## config.mk

```make
export PLATFORM = ihp-sg13g2
export DESIGN_NAME = seg7_scan_display
export DESIGN_NICKNAME = d
export VERILOG_FILES = /design/src/rtl/seg7_scan_display.sv
export SDC_FILE = /design/constraint.sdc
export NUM_CORES = 1
export LEC_CHECK = 0
export BUFFER_PORTS_ARGS = -buffer_cell sg13g2_buf_1
export CORE_ASPECT_RATIO = 2
export CORE_MARGIN = 20
export CORE_UTILIZATION = 42
export DETAILED_ROUTE_END_ITERATION = 10
export HOLD_SLACK_MARGIN = 0.08
export SYNTH_ARGS = -nofsm -noshare
export SYNTH_HDL_FRONTEND = slang
export SYNTH_SLANG_ARGS = --single-unit
```

## constraint.sdc

```tcl
create_clock -name clk -period 6.31 [get_ports clk]
set_input_delay 0.9465 -clock clk [delete_from_list [all_inputs] [get_ports clk]]
set_output_delay 0.9465 -clock clk [all_outputs]
set_load 0.02 [all_outputs]
```

## src/rtl/seg7_scan_display.sv

```systemverilog
// -----------------------------------------------------------------------------
// seg7_scan_display
//
// Purpose:
//   Drives an 8-digit multiplexed seven-segment display with a 32-bit hex value.
//   The display is scanned one digit at a time. A new value is taken from the
//   CPU only at a frame boundary, so a frame never shows a mix of old and new
//   digits.
//
//   Scan timing:
//   - A prescaler produces one tick every CLK_DIV clocks.
//   - Each tick advances the digit slot.
//   - The advance from digit 7 back to digit 0 is the frame boundary.
//
//   Data path:
//   - load writes a shadow register and marks it pending.
//   - At a frame boundary, a pending shadow value moves into the display
//     register and ack pulses for one cycle.
//
// Parameters:
//   CLK_DIV  clock cycles per digit slot (2..1048575)
//
// Ports:
//   clk   in   system clock, rising edge
//   rst   in   asynchronous active-high reset
//   load  in   data-valid strobe, sampled every cycle
//   data  in   32-bit value; digit i shows data[4i+3:4i]
//   an    out  active-low one-hot digit enables
//   seg   out  active-low segments, seg[0]=a .. seg[6]=g
//   dp    out  active-low decimal point, held off
//   ack   out  one-cycle pulse when a new value becomes the displayed value
//
// Build option:
//   LEADING_ZERO_BLANK_EN  when defined, digits above the most significant
//                          nonzero nibble are blanked. Digit 0 is always shown.
// -----------------------------------------------------------------------------
module seg7_scan_display #(
  parameter int CLK_DIV = 100000
) (
  input  logic        clk,
  input  logic        rst,
  input  logic        load,
  input  logic [31:0] data,
  output logic [7:0]  an,
  output logic [6:0]  seg,
  output logic        dp,
  output logic        ack
);

  localparam logic [19:0] DIV_LAST = 20'(CLK_DIV - 1);

  logic [19:0] cnt;
  logic [2:0]  idx;
  logic [2:0]  idx_next;
  logic        tick;
  logic        frame_bnd;
  logic        take;
  logic [31:0] shadow;
  logic [31:0] display;
  logic [31:0] display_next;
  logic        pending;
  logic [3:0]  nibble;
  logic        blank;

  function automatic logic [6:0] hex_to_seg(input logic [3:0] h);
    logic [6:0] s;
    case (h)
      4'h0: s = 7'b1000000;
      4'h1: s = 7'b1111001;
      4'h2: s = 7'b0100100;
      4'h3: s = 7'b0110000;
      4'h4: s = 7'b0011001;
      4'h5: s = 7'b0010010;
      4'h6: s = 7'b0000010;
      4'h7: s = 7'b1111000;
      4'h8: s = 7'b0000000;
      4'h9: s = 7'b0010000;
      4'hA: s = 7'b0001000;
      4'hB: s = 7'b0000011;
      4'hC: s = 7'b1000110;
      4'hD: s = 7'b0100001;
      4'hE: s = 7'b0000110;
      default: s = 7'b0001110;
    endcase
    return s;
  endfunction

`ifdef LEADING_ZERO_BLANK_EN
  // Index of the most significant nonzero nibble; 0 for an all-zero value.
  function automatic logic [2:0] top_digit(input logic [31:0] v);
    logic [2:0] r;
    r = 3'd0;
    for (int i = 0; i < 8; i++) begin
      if (v[4*i +: 4] != 4'd0) r = 3'(i);
    end
    return r;
  endfunction
`endif

  assign tick      = (cnt == DIV_LAST);
  assign idx_next  = idx + 3'd1;
  assign frame_bnd = tick && (idx == 3'd7);
  assign take      = frame_bnd && pending;
  assign dp        = 1'b1;

  // The outputs for the new slot use the value the display register will hold
  // after this edge. A transfer at the boundary shows up on digit 0 at once.
  always_comb begin
    display_next = take ? shadow : display;
    nibble       = display_next[{idx_next, 2'b00} +: 4];
`ifdef LEADING_ZERO_BLANK_EN
    blank        = (idx_next > top_digit(display_next));
`else
    blank        = 1'b0;
`endif
  end

  always_ff @(posedge clk or posedge rst) begin
    if (rst) begin
      cnt     <= '0;
      idx     <= 3'd7;
      shadow  <= '0;
      display <= '0;
      pending <= 1'b0;
      ack     <= 1'b0;
      an      <= 8'hFF;
      seg     <= 7'h7F;
    end else begin
      cnt <= tick ? 20'd0 : cnt + 20'd1;
      ack <= take;

      // A load on the boundary edge leaves new data pending. The transfer on
      // that edge uses the shadow value from before the edge.
      if (load) begin
        shadow  <= data;
        pending <= 1'b1;
      end else if (take) begin
        pending <= 1'b0;
      end

      if (take) display <= shadow;

      if (tick) begin
        idx <= idx_next;
        if (blank) begin
          an  <= 8'hFF;
          seg <= 7'h7F;
        end else begin
          an  <= ~(8'd1 << idx_next);
          seg <= hex_to_seg(nibble);
        end
      end
    end
  end

endmodule

```

# Yosys cells after proc, flatten, opt, wreduce, memory -nomap -nowiden
# Memory sizes are Yosys's and may differ from the RTL's. A register that Yosys moved wholly into a read port is not among the register bits.
# Index checks and enable logic that the tools add are counted.
dict set report word_totals {
  reg_bits 97
  rom_bits 112
  input_bits 35
  output_inout_bits 17
  memories 1
}
dict set report classes {
  n_reduce_logical 3
  n_bitwise 1
  mux 4
  n_shift 2
  n_addsub 2
  n_eq_ne 2
}
# name depth word_bits read_ports rd_ports_with_merged_regs wr line
set mem_list {}
lappend mem_list {{(no name shown)} 16 7 1 1 0 67} ;# case (h)
# op count
set ops {}
lappend ops {{$mux 32} 1}
lappend ops {{$shiftx 32x6->4} 1}
lappend ops {{$add 20x1->20 const B} 1}
lappend ops {{$eq 20x17->1 const B} 1}
lappend ops {{$mux 20} 1}
lappend ops {{$not 8->8} 1}
lappend ops {{$shl 1x3->8 const A} 1}
lappend ops {{$add 3x1->3 const B} 1}
lappend ops {{$eq 3x3->1 const B} 1}
lappend ops {{$logic_and 1x1->1} 2}
lappend ops {{$mux 1} 2}
lappend ops {{$reduce_bool 2->1} 1}

# Logic depth before layout (Yosys ltp)
# Gate-level depths: netlist (run 1).
dict set report depth {
  ltp_word 5
  depth_mapped 13
  depth_no_buf 9
}

# Worst setup path before layout (run 1)
# OpenSTA, ideal clock, no wires.
dict set report synth_timing {
  kind {register to register}
  start {register cnt[9]}
  end {register seg[1]}
  setup_time_ns 0.119
  required_time_ns 6.191
  path_stages_with_launch 14
  path_slack_ns 4.479
  arrival_time_ns 1.712
  n_path_buf 4
  period_less_slack_ns 1.831
  path_cell_list {dfrbpq_1 -> nand4_1 -> or4_1 -> buf_4 -> nor4_2 -> buf_8 -> mux2_1 -> a221oi_1 -> o21ai_1 -> buf_2 -> buf_8 -> nor3_1 -> o21ai_1 -> a21o_1}
}
dict set report synth_between {
  elab_chain_len 5
}
# item line
set synth_rtl {}
lappend synth_rtl {{from (decl)} 52} ;# logic [19:0] cnt;
lappend synth_rtl {{from (signal assigned)} 129} ;# cnt <= tick ? 20'd0 : cnt + 20'd1;
lappend synth_rtl {{$eq 20x17->1 (*)} 100} ;# assign tick = (cnt == DIV_LAST);
lappend synth_rtl {{$logic_and 1x1->1} 102} ;# assign frame_bnd = tick && (idx == 3'd7);
lappend synth_rtl {{$logic_and 1x1->1} 103} ;# assign take = frame_bnd && pending;
lappend synth_rtl {{$mux 32} -}
lappend synth_rtl {{$shiftx 32x6->4} 110} ;# nibble = display_next[{idx_next, 2'b00} +: 4];
lappend synth_rtl {{to (decl)} 45} ;# output logic [6:0] seg,
# Mark *: on every way between the ends. The rest lies on a longest branch, timed or not.
# A chain may end at the register's enable or synchronous reset.

# Worst setup path in the final report (run 1)
dict set report layout_timing {
  start {register cnt[9]}
  end {register seg[3]}
}
# The elaborated chain is that of the path after synthesis.

==> summary.txt, run 1 <==
Clocking
  • Clock Sinks: 104
  • Clock Latency Late Sink: approximately 0.3 ns
  • Setup bufs post-CTS: 0
  • CTS buffer count: 17
  • CTS HTree Levels: 4
  • PostCTS Resize Cnt: 0
  • Maximum buffer depth of the clock tree: 2
  • Cts hold-fix bufs: 0
  • TritonCTS clock tree: done
  • Clk root buf: buf_8
  • Worst-path clk slew: 0.03 ns

Power and ir drop
  • Sw Pwr: 0.208 mW
  • Total power: 1.51 mW
  • Worst IR drop on VDD: 0.00104 V
  • Lkg Pwr: between 700 and 800 nW
  • Internal: ~1.3 mW
  • Pwr per Cell Area: 153 mW/mm^2
  • Sw frac: 0.137
  • Sequential Power Share: 0.603
  • Clk pwr share: 0.375
  • Comb power frac: 0.022

Worst setup path
  • Max FO, Critical Path: 8
  • Critical-path top delay cell: o21ai_1
  • Most used cell, CP: o21ai_1
  • Setup Crit Path Kind: flop to flop
  • Startpoint Class: flop
  • Crit path largest cell delay: 0.32 ns
  • WP buf/inv: 2
  • Critical path capture point type: flop
  • Crit-path cells: nand4_1 > or4_1 > nor4_2 > buf_1 > mux2_1 > a21oi_1 > o21ai_1 > buf_1 > nand2_1 > o21ai_1 > o21ai_1
  • Worst EP required: 6.49 ns
  • Critical path's top delay family: simple AND/OR/NAND/NOR gates
  • Worst path arrival time: 2.55 ns

Floorplan
  • Die area: 0.0347 sq mm
  • Die Span Y: about 240 um
  • Core Region: 0.0204 sq mm
  • IO Pins: 52
  • Starting density of the core: 0.430
  • Row cnt: 53
  • Well Taps: 0
  • Die X: 142 um

Timing
  • Fmax: 422 MHz
  • Max-fanout violation count: 1
  • Final slew viol count: 0
  • Min Tclk post-route: approximately 2.4 ns
  • Setup Skew: 0.00613 ns
  • Period Utilization, post-route: 0.376
  • Hold Fails Final Rpt: 0
  • RSZ-0062 raised after global routing: no
  • Setup TNS: 0 ns
  • Slew margin rel.: 0.863
  • Final setup fails: 0
  • Worst slew pin tran: 0.344 ns
  • Setup ws final: 3.94 ns

Flow run
  • Max-Cap Viols: 0

Run status
  • Status: finished with violations
  • Failing checks: max-fanout violations

Synth
  • Post-synthesis sequential area ratio: 0.581
  • Mean Syn Cell Area: 19.9 sq um
  • Yosys reg bits: 104
  • Post-Syn Area: around 0.009 sq mm
  • Netlist cell types: 34
  • Synth Net Count: 475
  • Mapped Cells: 440
  • YS warnings: 1

Placed design
  • GP Congestion: around 0.51
  • DP HPWL: 11100 um
  • Pre-CTS WS: roughly 4.0 ns
  • IO Port Bufs: 50

Global route
  • Remaining Overflow, GRT: 0
  • Vias in the first global route: 3392
  • First-pass GRT wire length: 22600 um
  • Total Routing Usage GR: 0.0596
  • Largest net degree at the start of global routing: 17
  • Initial antenna violation count: 0

Drt
  • Drt pass-1 iters: 4
  • DR WL/cell: roughly 26 um
  • Via Count: 3199
  • Drc violations: 0
  • 1st-iter DRT viols: 238
  • Post-route ant nets: 0
  • DR vias/cell: ~6.1
  • Post-Route WL: roughly 14000 um

Worst hold path
  • Hold Crit Class: flop to flop

Finish
  • Share of post-route cells with drive strength above 1: 0.0473
  • Fillers: 1195
  • Reg area: between 0.005 and 0.006 sq mm
  • Most frequent cells in the layout: 104 x dfrbpq_1, 90 x buf_1, 58 x mux2_1, 49 x inv_1, 36 x o21ai_1
  • Most common cell after layout, fill and taps aside: dfrbpq_1
  • Multi-input gate area: slightly above 0.003 sq mm
  • Layout Nets: ~560
  • Antenna diode count: 0
  • Area growth syn-to-layout: 12.8%
==> layer usage <==
layer,GRT usage,vias to the layer above,wire length (um)
Metal3,0.0786,77,5270
Metal4,0,0,612
Metal2,0.171,1392,8100
Metal1,-,1730,-
Metal5,0,-,0
==> Yosys cell counts (all sizes together) <==
library cell	count	area, sq um
nor3	6	61.7
tiehi	1	7.26
xor2	9	131
xnor2	11	160
or2	12	109
nand3b	5	63.5
dfrbpq	104	5090
nand2	35	258
nor2	22	171
nand3	7	63.5
nor4	9	120
a21oi	16	145
a22oi	5	54.2
nand2b	8	72.6
nor2b	3	27.2
buf	27	327
mux2	59	1070
a221oi	2	29.0
and2	9	81.6
nand4	3	32.7
a21o	5	63.5
and4	4	58.1
o21ai	36	327
or4	1	14.5
inv	41	223
==> registers in the layout (all words and copies together), names as in the netlist <==
signal,cells
cnt,20
an,8
ack,1
shadow,32
seg,7
pending,1
idx,3
display,32
==> final timing paths <==
| path | start | end | slack [ns] | depth (start not counted) |
|---|---|---|---|---|
| setup / recovery | cnt[9]$_DFF_PP0_ | seg[3]$_DFFE_PP1P_ | 3.94 | 11 |
| hold / removal | shadow[7]$_DFFE_PP0P_ | display[7]$_DFF_PP0_ | 0.28 | 2 |
| setup reg to reg | cnt[9]$_DFF_PP0_ | seg[3]$_DFFE_PP1P_ | 3.94 | 11 |
| hold reg to reg | shadow[7]$_DFFE_PP0P_ | display[7]$_DFF_PP0_ | 0.28 | 2 |
| max in group asynchronous | rst | seg[6]$_DFFE_PP1P_ | 4.55 | 5 |
| min in group asynchronous | rst | display[9]$_DFF_PP0_ | 1.01 | 2 |
==> per-stage QoR <==
| step | util | hold WS (ns) | instances | cell area, sq um |
|---|---|---|---|---|
| finish | 0.485 | 0.284 | 528 | 9880 |
| global route | 0.485 | 0.298 | 528 | 9880 |
| CTS | 0.485 | 0.287 | 528 | 9880 |
| detailed placement | 0.446 | 0.279 | 503 | 9090 |
| global placement | 0.446 | 0.270 | 503 | 9090 |
| floorplan | - | 0.259 | 440 | 8770 |
==> logic make-up (layout without fill, tap and decap cells) <==
| group | Yosys count | count (layout) | synth area share |
|---|---|---|---|
| AND/OR/NAND/NOR | 124 | 124 | 0.129 |
| flip-flops | 104 | 104 | 0.581 |
| buffers and inverters | 68 | 156 | 0.0627 |
| AO/OA/AOI/OAI | 64 | 64 | 0.0706 |
| multiplexers | 59 | 59 | 0.122 |
| XOR/XNOR | 20 | 20 | 0.0331 |
| other | 1 | 1 | 0.000828 |
==> area by class of cell <==
class | count | area share
Sequential cell | 104 | 0.515
Multi-Input combinational cell | 267 | 0.315
Clock buffer | 17 | 0.0758
Timing Repair Buffer | 90 | 0.0661
Inverter | 41 | 0.0226
Clock inverter | 8 | 0.00441
Tie cell | 1 | 0.000734
==> power groups by stage <==
stage / Clock, mW / Sequential (mW) / Combinational [mW]
after floorplan: 0 / 0.921 / 0.0223
after global placement: 0 / 0.921 / 0.0330
after detailed placement: 0 / 0.921 / 0.0339
after CTS: 0.580 / 0.913 / 0.0341
after global routing: 0.605 / 0.914 / 0.0375
final: 0.568 / 0.913 / 0.0332
==> worst reg2reg max path, delay by kind of cell (launching register included) <==
kind | cells | stage delay, ns
and+or+nand+nor | 4 | 0.75
buffers and inverters | 2 | 0.51
DFF | 1 | 0.22
AOI/OAI and AO/OA | 4 | 0.60
muxes | 1 | 0.18
(Power assumes the default switching activity.)
==> run 2, diff against run 1 <==
clock period = 2.1 ns   (was 6.31 ns; I/O delays follow)
==> run 2 against run 1 <==
Against the previous run: the flow still finishes with violations (max-fanout violations); sequential power grew to 3.0 times the previous value; critical endpoint is now seg[5]$_DFFE_PP1P_; core utilization is 1.1 points higher; largest power group unchanged; clock skew is 0.00081 ns higher.
==> summary.txt, run 2 (same netlist as run 1, synthesis figures left out) <==
Run status
  • Status: finished with violations
  • Failing checks: max-fanout violations

Worst setup path
  • Reg2Reg Depth: 12 (+1)
  • Crit Reg-Reg Endpoint: seg[5]$_DFFE_PP1P_
  • Crit path largest cell delay: 0.22 ns (-0.10 ns)
  • Crit-path cells: nor3_2 > nand2_2 > nor4_2 > buf_8 > buf_2 > mux2_2 > o21ai_1 > nor2_2 > buf_1 > nor2_1 > a21o_1 > o21ai_1
  • Critical path capture point type: flop
  • Setup Crit Path Kind: flop to flop
  • Max FO, Critical Path: 8 (unchanged)
  • Most used cell, CP: o21ai_1
  • Worst path arrival time: 2.15 ns (-0.40 ns)
  • Critical path's top delay family: simple AND/OR/NAND/NOR gates
  • Critical-path top delay cell: dfrbpq_1
  • Reg2reg setup slack: 0.12 ns (-3.82 ns)
  • Worst R2R Start: idx[1]$_DFFE_PP1P_
  • Start point of the critical path: idx[1]$_DFFE_PP1P_
  • WP buf/inv: 3 (+1)
  • Startpoint Class: flop
  • Worst EP required: 2.27 ns (-4.22 ns)

Clocking
  • Worst-path clk slew: 0.03 ns (about the same)
  • Clk root buf: buf_8
  • Maximum buffer depth of the clock tree: 2 (unchanged)
  • CTS HTree Levels: 4 (unchanged)
  • Clock Latency Late Sink: 0.30 ns (about the same)
  • CTS buffer count: 17 (unchanged)
  • Cts hold-fix bufs: 0 (unchanged)
  • Clock Sinks: 104 (unchanged)
  • TritonCTS clock tree: done

Placed design
  • DP HPWL: 11400 um (+3.2%)
  • DP Area: 0.00920 sq mm (+1.1%)
  • IO Port Bufs: 50 (unchanged)
  • Placed Cells incl. Taps: 514 (+2.2%)
  • GP Congestion: 0.503 (-0.45%)

Power and ir drop
  • Lkg Pwr: 700 nW (-0.71%)
  • Pwr per Cell Area: 451 mW/mm^2 (+190%)
  • Total power: 4.55 mW (+200%)
  • Sw frac: 0.138 (+0.000817)
  • Worst IR drop on VDD: 0.00514 V (+390%)
  • Sequential Power Share: 0.603 (about the same)
  • Comb power frac: 0.022 (about the same)
  • Internal: 3.93 mW (+200%)
  • Clk pwr share: 0.375 (about the same)
  • Sw Pwr: 0.629 mW (+200%)

Timing
  • Hold Worst Slack: 0.185 ns (-0.0992 ns)
  • Slew margin rel.: 0.908 (+0.0454)
  • Min Tclk post-route: 1.98 ns (-0.391 ns)
  • Fmax: 505 MHz (+20%)
  • Worst slew pin tran: 0.230 ns (-0.114 ns)
  • Max-fanout violation count: 1 (unchanged)
  • Final slew viol count: 0 (unchanged)
  • Period Utilization, post-route: 0.943 (+0.567)
  • Setup Skew: 0.00694 ns (+0.000809 ns)
  • Final setup fails: 0 (unchanged)
  • Hold Fails Final Rpt: 0 (unchanged)

Floorplan
  • Row cnt: 53 (unchanged)
  • Die Span Y: 244 um (unchanged)
  • Well Taps: 0 (unchanged)
  • Core Region: 0.0204 sq mm (unchanged)
  • Starting density of the core: 0.430 (unchanged)
  • Die X: 142 um (unchanged)
  • IO Pins: 52 (unchanged)
  • Die area: 0.0347 sq mm (unchanged)

Global route
  • First-pass GRT wire length: 22700 um (+0.54%)
  • Remaining Overflow, GRT: 0 (unchanged)
  • Initial antenna violation count: 0 (unchanged)
  • Vias in the first global route: 3403 (+0.32%)
  • Total Routing Usage GR: 0.0600 (+0.000411)
  • Largest net degree at the start of global routing: 17 (unchanged)

Drt
  • Metal4 WL: 354 um (-42%)
  • Metal3 Wirelength: 5390 um (+2.4%)
  • Wire length on Metal2: 8670 um (+7.0%)
  • Max Used Layer: Metal4
  • DR vias/cell: 6.05 (-0.16%)
  • Post-Route WL: 14400 um (+3.1%)
  • 1st-iter DRT viols: 171 (-28%)
  • Via Count: 3333 (+4.2%)
  • Post-route ant nets: 0 (unchanged)
  • DR WL/cell: 26.2 um (-1.2%)
  • Drc violations: 0 (unchanged)
  • Drt pass-1 iters: 4 (unchanged)

Flow run
  • Max-Cap Viols: 0 (unchanged)

Worst hold path
  • Cells on Worst Hold Path: 3 (+1)
  • Hold Path Sink: shadow[14]$_DFFE_PP0P_
  • Hold Crit Class: input port to flop
  • Min-Delay Startpoint: data[14]

Finish
  • Area growth syn-to-layout: 15.3%
  • End-of-flow core utilization: 0.496 (+0.0110)
  • Share of post-route cells with drive strength above 1: 0.0726 (+0.0252)
  • Largest regs: display (32), shadow (32), cnt (20)
  • Fin cells: 551 (+4.4%)
  • Antenna diode count: 0 (unchanged)
  • Most frequent cells in the layout: 108 x buf_1, 99 x dfrbpq_1, 58 x mux2_1, 48 x inv_1, 36 x o21ai_1
  • Post-route cell area: 0.0101 sq mm (+2.3%)
  • Most common cell after layout, fill and taps aside: buf_1
  • Layout Nets: 580 (+4.1%)
-- run 2: cell count changes in the layout (fill, tap and decap cells not counted), sizes merged --
cell	before	now
buf	107	130
-- run 2: power groups by stage --
stage                     Clock (mW)  Sequential, mW  Combinational, mW
after floorplan                    0            2.76             0.0670
after CTS                       1.74            2.75              0.103
after global placement             0            2.77              0.100
final                           1.71            2.75              0.101
after global routing            1.82            2.75              0.112
after detailed placement           0            2.77              0.104
-- run 2: metrics by stage --
stage | setup WS (ns) | TNS (ns)
floorplan | 0.269 | 0
global placement | 0.149 | 0
detailed placement | 0.0519 | 0
CTS | 0.0299 | 0
global route | -0.0213 | -0.0437
finish | 0.120 | 0
-- run 2: metal layers --
| metal | vias to the layer above | GRT usage |
|---|---|---|
| Metal1 | 1770 | - |
| Metal5 | - | 0 |
| Metal2 | 1493 | 0.172 |
| Metal4 | 0 | 0 |
| Metal3 | 70 | 0.0789 |
-- run 2: tightest hold or removal path, stage by stage --
cell and delay, ns:
buf_1 0.05, nand2_1 0.04, o21ai_1 0.04
-- run 2: worst max path at each step --
stage / endpoint / slack (ns) / cells after the start
after floorplan: seg[1]$_DFFE_PP1P_ / 0.27 / 13
after global placement: seg[5]$_DFFE_PP1P_ / 0.15 / 12
after detailed placement: seg[2]$_DFFE_PP1P_ / 0.05 / 12
after CTS: seg[2]$_DFFE_PP1P_ / 0.03 / 12
after global routing: seg[0]$_DFFE_PP1P_ / -0.02 / 13
final: seg[5]$_DFFE_PP1P_ / 0.12 / 12
-- run 2: cell type report --
cell class / count / area (sq um)
inverters: 41 / 225
tie cells: 1 / 7.26
flip-flops and latches: 104 / 5100
clock buffers: 17 / 749
fillers: 1156 / 10300
repair buffers: 113 / 844
clock inverters: 8 / 43.5
multi-input cells: 267 / 3140
-- run 2: what timing repair did --
action                     CTS  global route
setup endpoints to repair    0             7
gates resized for setup      0            10
setup buffers                0            12
